[config.mk]
export PLATFORM = ihp-sg13g2
export DESIGN_NAME = uart_autobaud
export DESIGN_NICKNAME = d
export VERILOG_FILES = /design/src/rtl/uart_autobaud.sv
export SDC_FILE = /design/constraint.sdc
export NUM_CORES = 1
export LEC_CHECK = 0
export BUFFER_PORTS_ARGS = -buffer_cell sg13g2_buf_4
export CORE_MARGIN = 35
export CORE_UTILIZATION = 50
export DETAILED_ROUTE_END_ITERATION = 8
export GPL_ROUTABILITY_DRIVEN = 0
export PLACE_DENSITY = 0.8
export SYNTH_ARGS = -nofsm -noshare
export SYNTH_HDL_FRONTEND = slang
export SYNTH_SLANG_ARGS = --single-unit
[constraint.sdc]
create_clock -name clk -period 3.05 [get_ports clk]
set_input_delay 0.61 -clock clk [delete_from_list [all_inputs] [get_ports clk]]
set_output_delay 0.61 -clock clk [all_outputs]
set_load 0.03 [all_outputs]
[src/rtl/uart_autobaud.sv]
`default_nettype none
// ============================================================================
// Module   : uart_autobaud
// Purpose  : Times the falling edges of a host sync character on RX to derive
//            the UART baud reload value, then confirms it via the receiver.
// Revision : 1.0 - initial release
// ============================================================================
module uart_autobaud #(
  parameter logic [8:0]  SYNC     = 9'h055,
  parameter logic [12:0] BAUD_DEF = 13'd433,
  parameter int          IDLE_MIN = 1024,
  parameter int          MIN_CNT  = 64,
  parameter int          MAX_MISS = 2
) (
  input  logic        clk,
  input  logic        rst_n,
  input  logic        RX,
  input  logic        rx_rdy,
  input  logic [8:0]  rx_data,
  input  logic        rearm,
  output logic [12:0] baud,
  output logic        locked,
  output logic        err
);

  localparam int c_idle_w = $clog2(IDLE_MIN + 1);
  localparam int c_miss_w = $clog2(MAX_MISS + 2);
  localparam logic [c_idle_w-1:0] c_idle_min = c_idle_w'(IDLE_MIN);
  localparam logic [c_miss_w-1:0] c_max_miss = c_miss_w'(MAX_MISS);
  localparam logic [15:0]         c_min_cnt  = 16'(MIN_CNT);

  typedef enum logic [2:0] {
    WAIT_IDLE = 3'd0,
    ARMED     = 3'd1,
    MEASURE   = 3'd2,
    VERIFY    = 3'd3,
    LOCKED    = 3'd4
  } state_t;

  state_t              r_state;
  logic                r_rx_meta;
  logic                r_rx_sync;
  logic                r_rx_prev;
  logic [c_idle_w-1:0] r_idle_cnt;
  logic [15:0]         r_meas_cnt;
  logic [1:0]          r_edge_cnt;
  logic [c_miss_w-1:0] r_miss_cnt;
  logic [12:0]         r_baud;
  logic                r_locked;
  logic                r_err;

  logic                w_fall;
  logic [16:0]         w_sum;
  logic [12:0]         w_baud_new;

  assign w_fall = r_rx_prev & ~r_rx_sync;

  // Rounded N/8 - 1; the sum is kept 17 bits wide so N near 65535 cannot wrap.
  assign w_sum      = {1'b0, r_meas_cnt} + 17'd4;
  assign w_baud_new = 13'((w_sum >> 3) - 17'd1);

  always_ff @(posedge clk or negedge rst_n) begin
    if (!rst_n) begin
      r_rx_meta <= 1'b1;
      r_rx_sync <= 1'b1;
      r_rx_prev <= 1'b1;
    end else begin
      r_rx_meta <= RX;
      r_rx_sync <= r_rx_meta;
      r_rx_prev <= r_rx_sync;
    end
  end

  always_ff @(posedge clk or negedge rst_n) begin
    if (!rst_n) begin
      r_state    <= WAIT_IDLE;
      r_idle_cnt <= '0;
      r_meas_cnt <= '0;
      r_edge_cnt <= '0;
      r_miss_cnt <= '0;
      r_baud     <= BAUD_DEF;
      r_locked   <= 1'b0;
      r_err      <= 1'b0;
    end else begin
      r_err <= 1'b0;

      if (!r_rx_sync)
        r_idle_cnt <= '0;
      else if (r_idle_cnt != c_idle_min)
        r_idle_cnt <= r_idle_cnt + 1'b1;

      if (rearm) begin
        r_state    <= WAIT_IDLE;
        r_idle_cnt <= '0;
        r_meas_cnt <= '0;
        r_edge_cnt <= '0;
        r_miss_cnt <= '0;
        r_baud     <= BAUD_DEF;
        r_locked   <= 1'b0;
      end else begin
        case (r_state)
          WAIT_IDLE: begin
            if (r_idle_cnt == c_idle_min)
              r_state <= ARMED;
          end

          ARMED: begin
            if (w_fall) begin
              r_meas_cnt <= 16'd1;
              r_edge_cnt <= 2'd0;
              r_state    <= MEASURE;
            end
          end

          MEASURE: begin
            r_meas_cnt <= r_meas_cnt + 16'd1;
            if (w_fall) begin
              r_edge_cnt <= r_edge_cnt + 2'd1;
              // Fourth edge seen here is the fifth edge of the character.
              if (r_edge_cnt == 2'd3) begin
                if (r_meas_cnt >= c_min_cnt) begin
                  r_baud     <= w_baud_new;
                  r_miss_cnt <= '0;
                  r_state    <= VERIFY;
                end else begin
                  r_err   <= 1'b1;
                  r_baud  <= BAUD_DEF;
                  r_state <= WAIT_IDLE;
                end
              end
            end else if (r_meas_cnt == 16'hFFFF) begin
              r_err   <= 1'b1;
              r_baud  <= BAUD_DEF;
              r_state <= WAIT_IDLE;
            end
          end

          VERIFY: begin
            if (rx_rdy) begin
              if (rx_data == SYNC) begin
                r_locked <= 1'b1;
                r_state  <= LOCKED;
              end else if (r_miss_cnt == c_max_miss) begin
                r_err   <= 1'b1;
                r_baud  <= BAUD_DEF;
                r_state <= WAIT_IDLE;
              end else begin
                r_miss_cnt <= r_miss_cnt + 1'b1;
              end
            end
          end

          LOCKED: begin
            r_locked <= 1'b1;
          end

          default: begin
            r_state  <= WAIT_IDLE;
            r_baud   <= BAUD_DEF;
            r_locked <= 1'b0;
          end
        endcase
      end
    end
  end

  assign baud   = r_baud;
  assign locked = r_locked;
  assign err    = r_err;

endmodule
`default_nettype wire

; Yosys cells after proc, flatten, opt, wreduce, memory -nomap -nowiden
; Index checks and enable logic that the tools add are counted.
; W data, S select, Z words.
[word_totals]
ff_bits = 52
in_bits = 14
out_inout_bits = 15
word_cells = 109
[classes]
addsub = 6
magnitude_cmp = 1
eq_ne = 27
muxes = 51
bitwise = 2
n_reduce_logical = 11
[op_table]
columns = operator, n
row1 = $mux W13, 8
row2 = $pmux W13 S3, 1
row3 = $mux W11, 3
row4 = $mux W16, 2
row5 = $pmux W16 S2, 1
row6 = $ne A3 B3 Y1 const B, 10
row7 = $mux W3, 9
row8 = $mux W2, 11
row9 = $add A16 B1 Y16 const B, 1
row10 = $add A16 B3 Y16 const B, 1
row11 = $eq A16 B16 Y1 const B, 1
row12 = $ge A16 B7 Y1 const B, 1
row13 = $pmux W3 S5, 1
row14 = $reduce_and A7 Y1, 2
row15 = $sub A13 B1 Y13 const B, 1
row16 = $ne A4 B4 Y1 const B, 3
row17 = $add A11 B1 Y11 const B, 1
row18 = $eq A11 B11 Y1 const B, 1
row19 = $mux W1, 11
row20 = $ne A11 B11 Y1 const B, 1
row21 = $eq A9 B7 Y1 const B, 1
row22 = $pmux W2 S2, 2
row23 = $eq A3 B2 Y1 const B, 2
row24 = $reduce_and A3 Y1, 2
row25 = 16 further kinds, 21

; Longest topological paths before layout
; Gate-level depths: netlist of the first run.
[logic_depth]
depth_word = 7
ltp_mapped = 10

; Worst setup path before layout of the first run
; Ideal clock, no wire load.
[synth_path]
path_type = input to register
start = input rx_data[7]
end = register r_baud[6] (netlist: baud[6])
setup_ns = 0.118
arrival_ns = 1.566
t_required_ns = 2.932
slack_ns = 1.366
stages = 8
path_buffers = 2
path_cell_list = or2_1 nor4_1 nand2b_1 a21oi_1 and2_1 buf_8 buf_16 mux2_1
[synth_via]
elab_chain_cells = 3
[synth_lines]
columns = item, line
row1 = from (decl), 19  ; input logic [8:0] rx_data,
row2 = $eq A9 B7 Y1, 140  ; if (rx_data == SYNC) begin
row3 = $ne A3 B3 Y1 (no source line), -
row4 = $reduce_and A6 Y1 (no source line), -
row5 = to (signal assigned), 122  ; r_baud <= w_baud_new;
row6 = to (decl), 48  ; logic [12:0] r_baud;
; Every way passes these cells.
; A chain may end at the register's enable or synchronous reset.

; Worst setup path after layout of the first run
[layout_path]
start = register r_meas_cnt[3]
end = register r_baud[5] (netlist: baud[5])
[layout_via]
elab_chain_cells = 7
word_cells_on_any_way = 11
[layout_lines]
columns = item, line
row1 = from (decl), 45  ; logic [15:0] r_meas_cnt;
row2 = from (signal assigned), 116  ; r_meas_cnt <= r_meas_cnt + 16'd1;
row3 = $add A16 B3 Y16, 59  ; assign w_sum = {1'b0, r_meas_cnt} + 17'd4;
row4 = $sub A13 B1 Y13, 60  ; assign w_baud_new = 13'((w_sum >> 3) - 17'd1);
row5 = $mux W13, 121  ; if (r_meas_cnt >= c_min_cnt) begin
row6 = $mux W13, 120  ; if (r_edge_cnt == 2'd3) begin
row7 = $mux W13, 117  ; if (w_fall) begin
row8 = $pmux W13 S3, 101  ; case (r_state)
row9 = $mux W13, 92  ; if (rearm) begin
; Parallel ways exist; a longest one is shown, timed or not. The select of a mux whose other input is x is not followed.

==> metrics.txt, run 1 <==
# TYPE chip_impl_metric gauge
chip_impl_info{name="result_of_the_run",value="finished clean"} 1
chip_impl_metric{name="first_iter_violations",unit=""} 107
chip_impl_info{name="crit_path_kind",value="reg -> reg"} 1
chip_impl_metric{name="drive_above_1_share",unit="%"} 11.9
chip_impl_metric{name="final_nets",unit=""} 374
chip_impl_info{name="synth_top_flop_cell",value="sg13g2_dfrbpq_1"} 1
chip_impl_metric{name="detail_route.drc_violations",unit=""} 0
chip_impl_metric{name="critPathRequiredTime",unit="ns"} 3.17
chip_impl_metric{name="post_drt_via_cell_ratio",unit=""} 6.27
chip_impl_metric{name="fin_skew",unit="ns"} 0.0122
chip_impl_metric{name="placedCellCount",unit=""} 349
chip_impl_metric{name="netlist_instances",unit=""} 314
chip_impl_metric{name="cts.sink_count",unit=""} 52
chip_impl_info{name="yosys.cell_count.top_type",value="sg13g2_dfrbpq_1"} 1
chip_impl_metric{name="setup_viol_count_final",unit=""} 0
chip_impl_metric{name="syn_nets",unit=""} 328
chip_impl_metric{name="max_fanout_violation_count",unit=""} 0
chip_impl_metric{name="post_layout_nonfiller_instances",unit=""} 362
chip_impl_metric{name="dieHeight",unit="microns"} 172
chip_impl_metric{name="synth_top_cell_area_share",unit="%"} 48.8
chip_impl_metric{name="p_leak",unit="nW"} 290
chip_impl_metric{name="setup-tns-final",unit="ns"} 0
chip_impl_metric{name="final_min_period_over_clock_period",unit="%"} 62.8
chip_impl_metric{name="grt_start_max_net_pins",unit=""} 9
chip_impl_metric{name="area_added_between_synthesis_and_finish",unit="%"} 9.88
chip_impl_metric{name="drt-metal2-wl",unit="microns"} 5110
chip_impl_metric{name="timing.hold.ws",unit="ns"} 0.200
chip_impl_metric{name="worstSkewPairLatency",unit="ns"} 0.24
chip_impl_metric{name="io_pins",unit=""} 29
chip_impl_metric{name="post_cts.resized_instances",unit=""} 0
chip_impl_metric{name="tightest_slew",unit="ns"} 0.500
chip_impl_metric{name="n_antenna_cell",unit=""} 0
chip_impl_metric{name="grt_antenna_before_repair",unit=""} 0
chip_impl_metric{name="report.final.hold_viol_count",unit=""} 0
chip_impl_info{name="tritoncts_clock_tree",value="built"} 1
chip_impl_metric{name="synth_area",unit="sq um"} 5220
chip_impl_metric{name="fp.dieArea",unit="sq um"} 29600
chip_impl_info{name="unrepaired_setup_endpoints_after_global_routing",value="false"} 1
chip_impl_metric{name="coreArea",unit="sq um"} 10000
chip_impl_info{name="worst_path_most_repeated_cell",value="sg13g2_nand4_1"} 1
chip_impl_info{name="crit_slowest_cell",value="sg13g2_nand4_1"} 1
chip_impl_info{name="netlist_top_cells_area",value="sg13g2_dfrbpq_1, sg13g2_nor2_1, sg13g2_mux2_1"} 1
chip_impl_metric{name="slew_violations",unit=""} 0
chip_impl_metric{name="port-buffer-count",unit=""} 28
chip_impl_metric{name="yosys_warnings",unit=""} 1
chip_impl_metric{name="grt_first_pass_wirelength",unit="microns"} 14600
chip_impl_metric{name="synthesis.area_per_instance",unit="sq um"} 16.6
chip_impl_metric{name="max_slew_margin",unit="%"} 80.1
chip_impl_metric{name="ctsHoldBuffers",unit=""} 0
chip_impl_metric{name="path_max_fanout",unit=""} 7
chip_impl_metric{name="cts-root-to-sink-buffers",unit=""} 2
chip_impl_metric{name="cp_data_arrival_time",unit="ns"} 2.03
chip_impl_info{name="synth_commonest_cells",value="sg13g2_dfrbpq_1, sg13g2_nor2_1, sg13g2_o21ai_1, sg13g2_nand2_1, sg13g2_inv_1"} 1
chip_impl_metric{name="dr_wl_metal4",unit="microns"} 315
chip_impl_info{name="clock-root-buffer",value="sg13g2_buf_4"} 1
chip_impl_metric{name="clock_period_minus_final_worst_setup_slack",unit="ns"} 1.92
chip_impl_info{name="cp_cell_sequence",value="nand4_1 > nor3_2 > nand4_1 > a21oi_2 > and2_1 > buf_1 > mux2_1"} 1
chip_impl_metric{name="floorplan.die.width",unit="microns"} 172
chip_impl_metric{name="timing.fmax",unit="GHz"} 0.522
chip_impl_metric{name="critical_path.n_buffers_inverters",unit=""} 1
chip_impl_metric{name="ys_ff_latch",unit=""} 52
chip_impl_metric{name="grt_use_total",unit="%"} 4.25
chip_impl_metric{name="grt_pass1_vias",unit=""} 2363
chip_impl_metric{name="global_route.overflow_total",unit=""} 0
chip_impl_metric{name="crit_path_largest_cell_delay",unit="ns"} 0.33
chip_impl_metric{name="cts_htree_levels",unit=""} 3
chip_impl_metric{name="route.antenna.remaining_nets",unit=""} 0
chip_impl_metric{name="wl_per_cell",unit="microns"} 24.1
chip_impl_metric{name="placement_rows",unit=""} 26
chip_impl_info{name="cpLargestDelayFamily",value="simple AND/OR/NAND/NOR gates"} 1
chip_impl_metric{name="initial_core_util",unit="%"} 52.2
chip_impl_metric{name="sequential_to_total_area_share_from_yosys_stat",unit="%"} 48.8
chip_impl_metric{name="maxCapViolations",unit=""} 0
chip_impl_metric{name="cts_setup_buffers",unit=""} 0
chip_impl_metric{name="routed_wl",unit="microns"} 8740
chip_impl_metric{name="place.detailed.hpwl",unit="microns"} 6970
chip_impl_metric{name="route.metal3.wl",unit="microns"} 3310
chip_impl_metric{name="clkSlewWorstSetupHoldPaths",unit="ns"} 0.06
chip_impl_metric{name="fillCellCount",unit=""} 558
chip_impl_info{name="timing.hold.worst.class",value="reg -> reg"} 1
chip_impl_metric{name="cts_inserted_buffers",unit=""} 9
chip_impl_metric{name="tapCellCount",unit=""} 0
chip_impl_metric{name="power_density",unit="nW/um^2"} 242
chip_impl_metric{name="irDropWorstVdd",unit="mV"} 1.93
chip_impl_info{name="endpoint_kind",value="flip-flop"} 1
chip_impl_metric{name="num_vias",unit=""} 2268
chip_impl_info{name="post-synth-top-area-cell",value="sg13g2_dfrbpq_1"} 1
chip_impl_metric{name="number_of_detailed_routing_iterations_run_before_antenna_repair",unit=""} 4
chip_impl_metric{name="ys_types",unit=""} 31
chip_impl_info{name="start_kind",value="flip-flop"} 1
[sequential cells by signal (all words and copies together) (netlist names), 2 cells and up]
register,flops
r_miss_cnt,2
r_state,3
r_idle_cnt,11
baud,13
r_edge_cnt,2
r_meas_cnt,16
[cell usage in the layout, fill, tap and decap left out, drive strengths merged, types with 3 or more instances in the layout]
cell type and instances:
mux2 16, nand4 11, and3 3, nor4 9, nor3 8, buf 56, nand3 14, nand2 18
nor2b 7, o21ai 25, or2 8, nor2 48, dfrbpq 52, xor2 12, nand2b 11, and4 3
inv 20, xnor2 14, and2 4, a22oi 3, a21oi 14
[logic make-up after synthesis]
group	Yosys count	share of synthesized area, %
multiplexers	16	5.67
AO/OA/AOI/OAI	44	8.00
XOR/XNOR	26	7.23
buffers and inverters	28	5.15
AND/OR/NAND/NOR	148	25.1
flip-flops	52	48.8
[layout make-up]
type / count / area, sq um / share of cell area, %
timing repair buffer: 47 / 544 / 9.50
clock inverter: 4 / 21.8 / 0.380
sequential: 52 / 2550 / 44.4
clock buffer: 9 / 131 / 2.28
inverter: 16 / 87.1 / 1.52
multi-input combinational: 234 / 2400 / 41.9
[path summary, 6_finish.rpt]
check / from / end / slack, ns / depth (start not counted)
max: r_meas_cnt[3] / baud[5] / 1.13 / 7
min: r_rx_meta / r_rx_sync / 0.20 / 0
max reg2reg: r_meas_cnt[3] / baud[5] / 1.13 / 7
min reg2reg: r_rx_meta / r_rx_sync / 0.20 / 0
max in group asynchronous: rst_n / locked / 1.82 / 4
min in group asynchronous: rst_n / baud[4] / 0.57 / 1
[metal layers]
metal	global-route usage [%]	part of all wire, %
Metal2	11.4	59
Metal3	6.20	38
Metal4	0	3.6
Metal5	0	0
[where the power goes]
part	switching [W]	internal [W]	total, W
combinational	0.0000938	0.0000757	0.000170
clock	0.000141	0.000113	0.000254
sequential	0.0000180	0.000946	0.000964
[through the flow]
| stage | util, % | total power, W | instance area (sq um) | setup WS, ns |
|---|---|---|---|---|
| 2_1_floorplan | - | 0.00112 | 5220 | 1.37 |
| 3_3_place_gp | 55.8 | 0.00114 | 5580 | 1.06 |
| 3_5_place_dp | 55.8 | 0.00115 | 5580 | 0.999 |
| 4_1_cts | 57.3 | 0.00139 | 5730 | 1.14 |
| 5_1_grt | 57.3 | 0.00144 | 5730 | 1.00 |
| 6_report | 57.3 | 0.00139 | 5730 | 1.13 |
(Power assumes the default switching activity.)
==> run 2, diff against run 1 <==
--- a/config.mk
+++ b/config.mk
@@ -10,7 +10,7 @@
 export CORE_UTILIZATION = 50
 export DETAILED_ROUTE_END_ITERATION = 8
 export GPL_ROUTABILITY_DRIVEN = 0
-export PLACE_DENSITY = 0.8
+export PLACE_DENSITY = 0.82
 export SYNTH_ARGS = -nofsm -noshare
 export SYNTH_HDL_FRONTEND = slang
 export SYNTH_SLANG_ARGS = --single-unit
==> constraint.sdc (replaced) <==
create_clock -name clk -period 1.7 [get_ports clk]
set_input_delay 0.34 -clock clk [delete_from_list [all_inputs] [get_ports clk]]
set_output_delay 0.34 -clock clk [all_outputs]
set_load 0.03 [all_outputs]
==> run 2 against run 1 <==
Clock power rose by 85%. Largest power group unchanged. Sequential power up 79%. Critical endpoint unchanged. Worst setup slack worse by 1.0 ns. Via count is 1.1% higher. Cell count increased by 4.1%.
==> metrics.txt, run 2 (synthesis results as in run 1) <==
# TYPE chip_impl_metric gauge
chip_impl_info{name="tritoncts_clock_tree",value="built"} 1
chip_impl_metric{name="number_of_detailed_routing_iterations_run_before_antenna_repair",unit=""} 4
chip_impl_metric{name="cts-root-to-sink-buffers",unit=""} 2
chip_impl_metric{name="placedCellCount",unit=""} 364
chip_impl_metric{name="wl_per_cell",unit="microns"} 23.4
chip_impl_metric{name="coreArea",unit="sq um"} 10000
chip_impl_metric{name="critPathRequiredTime",unit="ns"} 1.83
chip_impl_metric{name="grt_start_max_net_pins",unit=""} 9
chip_impl_metric{name="multi_input_logic_area",unit="sq um"} 2400
chip_impl_metric{name="path_max_fanout",unit=""} 7
chip_impl_metric{name="clkSlewWorstSetupHoldPaths",unit="ns"} 0.05
chip_impl_metric{name="internal_power",unit="W"} 0.00205
chip_impl_metric{name="cts_inserted_buffers",unit=""} 9
chip_impl_metric{name="clock_power_share",unit="%"} 18.6
chip_impl_metric{name="clock_period_minus_final_worst_setup_slack",unit="ns"} 1.56
chip_impl_info{name="timing.hold.worst.class",value="reg -> reg"} 1
chip_impl_metric{name="drive_above_1_share",unit="%"} 12.2
chip_impl_metric{name="cts_htree_levels",unit=""} 3
chip_impl_metric{name="route.antenna.remaining_nets",unit=""} 0
chip_impl_metric{name="num_vias",unit=""} 2294
chip_impl_info{name="cp_cell_sequence",value="and3_1 > and3_1 > nand4_1 > a21oi_2 > and2_1 > buf_8 > mux2_1"} 1
chip_impl_metric{name="place.detailed.hpwl",unit="microns"} 7060
chip_impl_metric{name="pre_cts_ws",unit="ns"} 0.162
chip_impl_metric{name="seq_power_share",unit="%"} 68.5
chip_impl_metric{name="placed_area",unit="sq um"} 5710
chip_impl_info{name="unrepaired_setup_endpoints_after_global_routing",value="false"} 1
chip_impl_metric{name="cp_data_arrival_time",unit="ns"} 1.69
chip_impl_metric{name="slew_violations",unit=""} 0
chip_impl_metric{name="fin_skew",unit="ns"} 0.00471
chip_impl_metric{name="grt_pass1_vias",unit=""} 2329
chip_impl_metric{name="timing.hold.ws",unit="ns"} 0.203
chip_impl_metric{name="tightest_slew",unit="ns"} 0.365
chip_impl_metric{name="timing.fmax",unit="GHz"} 0.639
chip_impl_metric{name="largest_reg_flops",unit=""} 16
chip_impl_info{name="timing.hold.worst.start",value="r_rx_meta"} 1
chip_impl_metric{name="tapCellCount",unit=""} 0
chip_impl_metric{name="fp.dieArea",unit="sq um"} 29600
chip_impl_info{name="start_kind",value="flip-flop"} 1
chip_impl_metric{name="grt_antenna_before_repair",unit=""} 0
chip_impl_info{name="crit_path_kind",value="reg -> reg"} 1
chip_impl_metric{name="area_added_between_synthesis_and_finish",unit="%"} 12.3
chip_impl_metric{name="irDropWorstVdd",unit="mV"} 5.11
chip_impl_metric{name="max_slew_margin",unit="%"} 85.5
chip_impl_metric{name="fin_ws",unit="ns"} 0.136
chip_impl_metric{name="global_route.overflow_total",unit=""} 0
chip_impl_metric{name="floorplan.die.width",unit="microns"} 172
chip_impl_info{name="crit_path_start",value="r_meas_cnt[10]"} 1
chip_impl_metric{name="p_leak",unit="nW"} 286
chip_impl_info{name="regMostFlops",value="r_meas_cnt"} 1
chip_impl_metric{name="detail_route.drc_violations",unit=""} 0
chip_impl_info{name="result_of_the_run",value="finished clean"} 1
chip_impl_info{name="endpoint_kind",value="flip-flop"} 1
chip_impl_metric{name="first_iter_violations",unit=""} 86
chip_impl_metric{name="seqCellArea",unit="sq um"} 2550
chip_impl_metric{name="fillCellCount",unit=""} 539
chip_impl_metric{name="final_min_period_over_clock_period",unit="%"} 92.0
chip_impl_metric{name="setup_viol_count_final",unit=""} 0
chip_impl_info{name="layout_common_cells",value="sg13g2_dfrbpq_1, sg13g2_nor2_1, sg13g2_buf_4, sg13g2_buf_1, sg13g2_o21ai_1"} 1
chip_impl_metric{name="ctsHoldBuffers",unit=""} 0
chip_impl_metric{name="final_nets",unit=""} 389
chip_impl_metric{name="share_comb_of_total_power",unit="%"} 13.0
chip_impl_metric{name="initial_core_util",unit="%"} 52.2
chip_impl_metric{name="report.final.hold_viol_count",unit=""} 0
chip_impl_metric{name="netSwitchingPower",unit="W"} 0.000470
chip_impl_metric{name="io_pins",unit=""} 29
chip_impl_metric{name="power_density",unit="nW/um^2"} 431
chip_impl_metric{name="design_area",unit="sq um"} 5860
chip_impl_info{name="worst_r2r_startpoint",value="r_meas_cnt[10]"} 1
chip_impl_metric{name="max_fanout_violation_count",unit=""} 0
chip_impl_metric{name="post_cts.resized_instances",unit=""} 0
chip_impl_info{name="clock-root-buffer",value="sg13g2_buf_4"} 1
chip_impl_info{name="worst_path_most_repeated_cell",value="sg13g2_and3_1"} 1
chip_impl_metric{name="dieHeight",unit="microns"} 172
chip_impl_metric{name="n_antenna_cell",unit=""} 0
chip_impl_metric{name="routed_wl",unit="microns"} 8830
chip_impl_info{name="most_frequent_standard_cell_in_the_layout_excluding_fill_and_tap_cells",value="sg13g2_dfrbpq_1"} 1
chip_impl_metric{name="worstSkewPairLatency",unit="ns"} 0.24
chip_impl_metric{name="placement_rows",unit=""} 26
chip_impl_metric{name="port-buffer-count",unit=""} 28
chip_impl_metric{name="cts_setup_buffers",unit=""} 0
chip_impl_metric{name="crit_path_largest_cell_delay",unit="ns"} 0.26
chip_impl_metric{name="maxCapViolations",unit=""} 0
chip_impl_info{name="crit_slowest_cell",value="sg13g2_dfrbpq_1"} 1
chip_impl_metric{name="post_layout_nonfiller_instances",unit=""} 377
chip_impl_metric{name="post_drt_via_cell_ratio",unit=""} 6.08
chip_impl_metric{name="grt_use_total",unit="%"} 4.17
chip_impl_metric{name="setup-tns-final",unit="ns"} 0
chip_impl_metric{name="cts.sink_count",unit=""} 52
chip_impl_metric{name="grt_first_pass_wirelength",unit="microns"} 14100
chip_impl_metric{name="power_switching_share",unit="%"} 18.6
-- run 2: power groups by stage --
| stage | Clock [W] | Combinational (W) | Sequential, W |
|---|---|---|---|
| floorplan | 0 | 0.000266 | 0.00174 |
| global placement | 0 | 0.000314 | 0.00175 |
| detailed placement | 0 | 0.000324 | 0.00175 |
| CTS | 0.000478 | 0.000324 | 0.00173 |
| global route | 0.000520 | 0.000351 | 0.00173 |
| finish | 0.000469 | 0.000327 | 0.00173 |
-- run 2: final timing paths --
path                                  to  slack, ns  cells past startpoint
max                              baud[5]       0.14                      7
min                            r_rx_sync       0.20                      0
max reg2reg                      baud[5]       0.14                      7
min reg2reg                    r_rx_sync       0.20                      0
max in group asynchronous  r_meas_cnt[6]       0.96                      3
min in group asynchronous  r_idle_cnt[3]       0.30                      1
-- run 2: layer usage --
layer,global-route usage [%],wire length (microns),vias up
Metal1,-,-,1239
Metal2,11.3,5390,1026
Metal3,6.01,3330,29
Metal4,0,105,0
Metal5,0,0,-
-- run 2: worst max-delay path, delay by kind of cell, from the launching register on --
kind / cells / cell delay (ns)
mux: 1 / 0.16
flops: 1 / 0.26
buf+inv: 1 / 0.14
simple gates: 4 / 0.79
compound gates: 1 / 0.10
-- run 2: metrics by stage --
stage | power [W] | utilization [%]
after floorplan | 0.00201 | -
after global placement | 0.00206 | 57.1
after detailed placement | 0.00207 | 57.1
after CTS | 0.00253 | 58.6
after global routing | 0.00260 | 58.6
final | 0.00252 | 58.6
-- run 2: cell type report --
class | count | area share [%]
Timing Repair Buffer | 62 | 11.5
Inverter | 16 | 1.49
Sequential cell | 52 | 43.5
Multi-Input combinational cell | 234 | 41.0
Clock buffer | 9 | 2.23
Clock inverter | 4 | 0.372
==> run 3, diff against run 2 <==
--- a/config.mk
+++ b/config.mk
@@ -10,7 +10,7 @@
 export CORE_UTILIZATION = 50
 export DETAILED_ROUTE_END_ITERATION = 8
 export GPL_ROUTABILITY_DRIVEN = 0
-export PLACE_DENSITY = 0.82
+export PLACE_DENSITY = 0.73
 export SYNTH_ARGS = -nofsm -noshare
 export SYNTH_HDL_FRONTEND = slang
 export SYNTH_SLANG_ARGS = --single-unit
==> constraint.sdc (replaced) <==
create_clock -name clk -period 1.7 [get_ports clk]
set_input_delay 0.085 -clock clk [delete_from_list [all_inputs] [get_ports clk]]
set_output_delay 0.085 -clock clk [all_outputs]
set_load 0.03 [all_outputs]
==> run 3 against run 2 <==
Die area stayed put. Global-route usage barely moved. Cell count is 0.27% higher. Non-clock buffer count grew 1. Fmax decreased by 0.13%. Routed wire length up 1.9%. Critical endpoint is now baud[6]. Largest cell class unchanged.
==> metrics.txt, run 3 (synthesis results as in run 1) <==
# TYPE chip_impl_metric gauge
chip_impl_metric{name="post_drt_via_cell_ratio",unit=""} 5.99
chip_impl_metric{name="tapCellCount",unit=""} 0
chip_impl_info{name="cp_cell_sequence",value="and3_1 > and3_1 > nand4_1 > a21oi_2 > and2_1 > buf_8 > mux2_1"} 1
chip_impl_metric{name="clkSlewWorstSetupHoldPaths",unit="ns"} 0.05
chip_impl_metric{name="internal_power",unit="W"} 0.00206
chip_impl_metric{name="dieHeight",unit="microns"} 172
chip_impl_info{name="most_frequent_standard_cell_in_the_layout_excluding_fill_and_tap_cells",value="sg13g2_dfrbpq_1"} 1
chip_impl_metric{name="fp.dieArea",unit="sq um"} 29600
chip_impl_info{name="crit_path_start",value="r_meas_cnt[9]"} 1
chip_impl_info{name="crit_slowest_cell",value="sg13g2_dfrbpq_1"} 1
chip_impl_metric{name="grt_first_pass_wirelength",unit="microns"} 14200
chip_impl_metric{name="maxCapViolations",unit=""} 0
chip_impl_metric{name="clock_power_share",unit="%"} 18.1
chip_impl_metric{name="global_route.overflow_total",unit=""} 0
chip_impl_metric{name="n_antenna_cell",unit=""} 0
chip_impl_info{name="worst_path_most_repeated_cell",value="sg13g2_and3_1"} 1
chip_impl_metric{name="cts_htree_levels",unit=""} 3
chip_impl_metric{name="fin_ws",unit="ns"} 0.134
chip_impl_metric{name="io_pins",unit=""} 29
chip_impl_metric{name="slew_violations",unit=""} 0
chip_impl_metric{name="post_cts.resized_instances",unit=""} 0
chip_impl_metric{name="power_switching_share",unit="%"} 18.3
chip_impl_metric{name="setup_viol_count_final",unit=""} 0
chip_impl_metric{name="coreArea",unit="sq um"} 10000
chip_impl_metric{name="port-buffer-count",unit=""} 28
chip_impl_metric{name="seq_power_share",unit="%"} 68.4
chip_impl_metric{name="largest_reg_flops",unit=""} 16
chip_impl_metric{name="crit_path_largest_cell_delay",unit="ns"} 0.25
chip_impl_info{name="start_kind",value="flip-flop"} 1
chip_impl_metric{name="critPathRequiredTime",unit="ns"} 1.82
chip_impl_metric{name="num_vias",unit=""} 2263
chip_impl_info{name="result_of_the_run",value="finished clean"} 1
chip_impl_metric{name="grt_use_total",unit="%"} 4.21
chip_impl_metric{name="final_nets",unit=""} 390
chip_impl_info{name="worst_r2r_startpoint",value="r_meas_cnt[9]"} 1
chip_impl_metric{name="area_added_between_synthesis_and_finish",unit="%"} 12.8
chip_impl_metric{name="place.detailed.hpwl",unit="microns"} 7230
chip_impl_metric{name="tightest_slew",unit="ns"} 0.245
chip_impl_metric{name="p_leak",unit="nW"} 285
chip_impl_info{name="endpoint_kind",value="flip-flop"} 1
chip_impl_metric{name="critical_path.n_buffers_inverters",unit=""} 1
chip_impl_metric{name="cts.sink_count",unit=""} 52
chip_impl_metric{name="grt_antenna_before_repair",unit=""} 0
chip_impl_metric{name="cts-root-to-sink-buffers",unit=""} 2
chip_impl_metric{name="clock_period_minus_final_worst_setup_slack",unit="ns"} 1.57
chip_impl_info{name="timing.hold.worst.class",value="in -> async"} 1
chip_impl_metric{name="path_max_fanout",unit=""} 8
chip_impl_metric{name="floorplan.die.width",unit="microns"} 172
chip_impl_metric{name="fillCellCount",unit=""} 545
chip_impl_info{name="crit_path_kind",value="reg -> reg"} 1
chip_impl_metric{name="max_slew_margin",unit="%"} 90.2
chip_impl_info{name="tritoncts_clock_tree",value="built"} 1
chip_impl_info{name="unrepaired_setup_endpoints_after_global_routing",value="false"} 1
chip_impl_metric{name="pre_cts_ws",unit="ns"} 0.138
chip_impl_metric{name="setup-tns-final",unit="ns"} 0
chip_impl_metric{name="cp_data_arrival_time",unit="ns"} 1.68
chip_impl_info{name="regMostFlops",value="r_meas_cnt"} 1
chip_impl_info{name="cpLargestDelayFamily",value="simple AND/OR/NAND/NOR gates"} 1
chip_impl_metric{name="cts_inserted_buffers",unit=""} 9
chip_impl_metric{name="share_comb_of_total_power",unit="%"} 13.5
chip_impl_metric{name="max_fanout_violation_count",unit=""} 0
chip_impl_metric{name="netSwitchingPower",unit="W"} 0.000461
chip_impl_metric{name="worstSkewPairLatency",unit="ns"} 0.23
chip_impl_metric{name="power_density",unit="nW/um^2"} 428
chip_impl_metric{name="route.antenna.remaining_nets",unit=""} 0
chip_impl_metric{name="timing.fmax",unit="GHz"} 0.639
chip_impl_metric{name="wl_per_cell",unit="microns"} 23.8
chip_impl_metric{name="grt_pass1_vias",unit=""} 2314
chip_impl_metric{name="final_min_period_over_clock_period",unit="%"} 92.1
chip_impl_metric{name="first_iter_violations",unit=""} 104
chip_impl_info{name="clock-root-buffer",value="sg13g2_buf_4"} 1
chip_impl_info{name="layout_common_cells",value="sg13g2_dfrbpq_1, sg13g2_nor2_1, sg13g2_buf_4, sg13g2_buf_1, sg13g2_o21ai_1"} 1
chip_impl_metric{name="fin_skew",unit="ns"} 0.00576
chip_impl_metric{name="irDropWorstVdd",unit="mV"} 3.54
chip_impl_metric{name="grt_start_max_net_pins",unit=""} 9
chip_impl_metric{name="rrSetupSlack",unit="ns"} 0.13
chip_impl_metric{name="number_of_detailed_routing_iterations_run_before_antenna_repair",unit=""} 4
chip_impl_metric{name="report.final.hold_viol_count",unit=""} 0
chip_impl_metric{name="placement_rows",unit=""} 26
chip_impl_metric{name="routed_wl",unit="microns"} 8990
chip_impl_metric{name="initial_core_util",unit="%"} 52.2
chip_impl_metric{name="detail_route.drc_violations",unit=""} 0
chip_impl_metric{name="drive_above_1_share",unit="%"} 11.9
[run 3: worst paths after layout]
kind                                 end  cells past startpoint
min in group clk                     err                      3
hold / removal             r_meas_cnt[9]                      1
hold reg to reg                r_rx_sync                      0
setup reg to reg                 baud[6]                      7
max in group asynchronous  r_idle_cnt[6]                      3
setup / recovery                 baud[6]                      7
[run 3: area by class of cell]
type,count,area [sq um],area share (%)
Clock buffer,9,131,2.22
Clock inverter,4,21.8,0.370
Inverter,16,87.1,1.48
Multi-Input combinational cell,234,2400,40.8
Sequential cell,52,2550,43.3
Timing Repair Buffer,63,697,11.8
[run 3: power by group through the flow]
stage          registers (W)  logic, W  clock network, W
6_report             0.00172  0.000339          0.000456
2_1_floorplan        0.00174  0.000266                 0
3_5_place_dp         0.00175  0.000334                 0
3_3_place_gp         0.00175  0.000326                 0
4_1_cts              0.00172  0.000338          0.000473
5_1_grt              0.00172  0.000368          0.000522
[run 3: routing by layer]
layer   GRT usage [%]  wire length (microns)  up-vias
Metal5              0                      0        -
Metal4              0                    165        0
Metal3           6.30                   3620       38
Metal2           11.1                   5210      987
Metal1              -                      -     1238
[run 3: what timing repair did]
item	4_1_cts	5_1_grt
hold buffers	2	0
hold endpoints to repair	3	0
setup buffers	0	0
endpoints found under the setup margin	0	0
[run 3: through the flow]
stage	hold WS [ns]	power, W	utilization (%)	cell area, sq um	cells
2_1_floorplan	0.136	0.00201	-	5220	314
3_3_place_gp	0.185	0.00207	57.0	5700	363
3_5_place_dp	0.186	0.00208	57.0	5700	363
4_1_cts	0.0288	0.00253	58.8	5880	378
5_1_grt	0.0134	0.00261	58.8	5880	378
6_report	0.0402	0.00252	58.8	5880	378
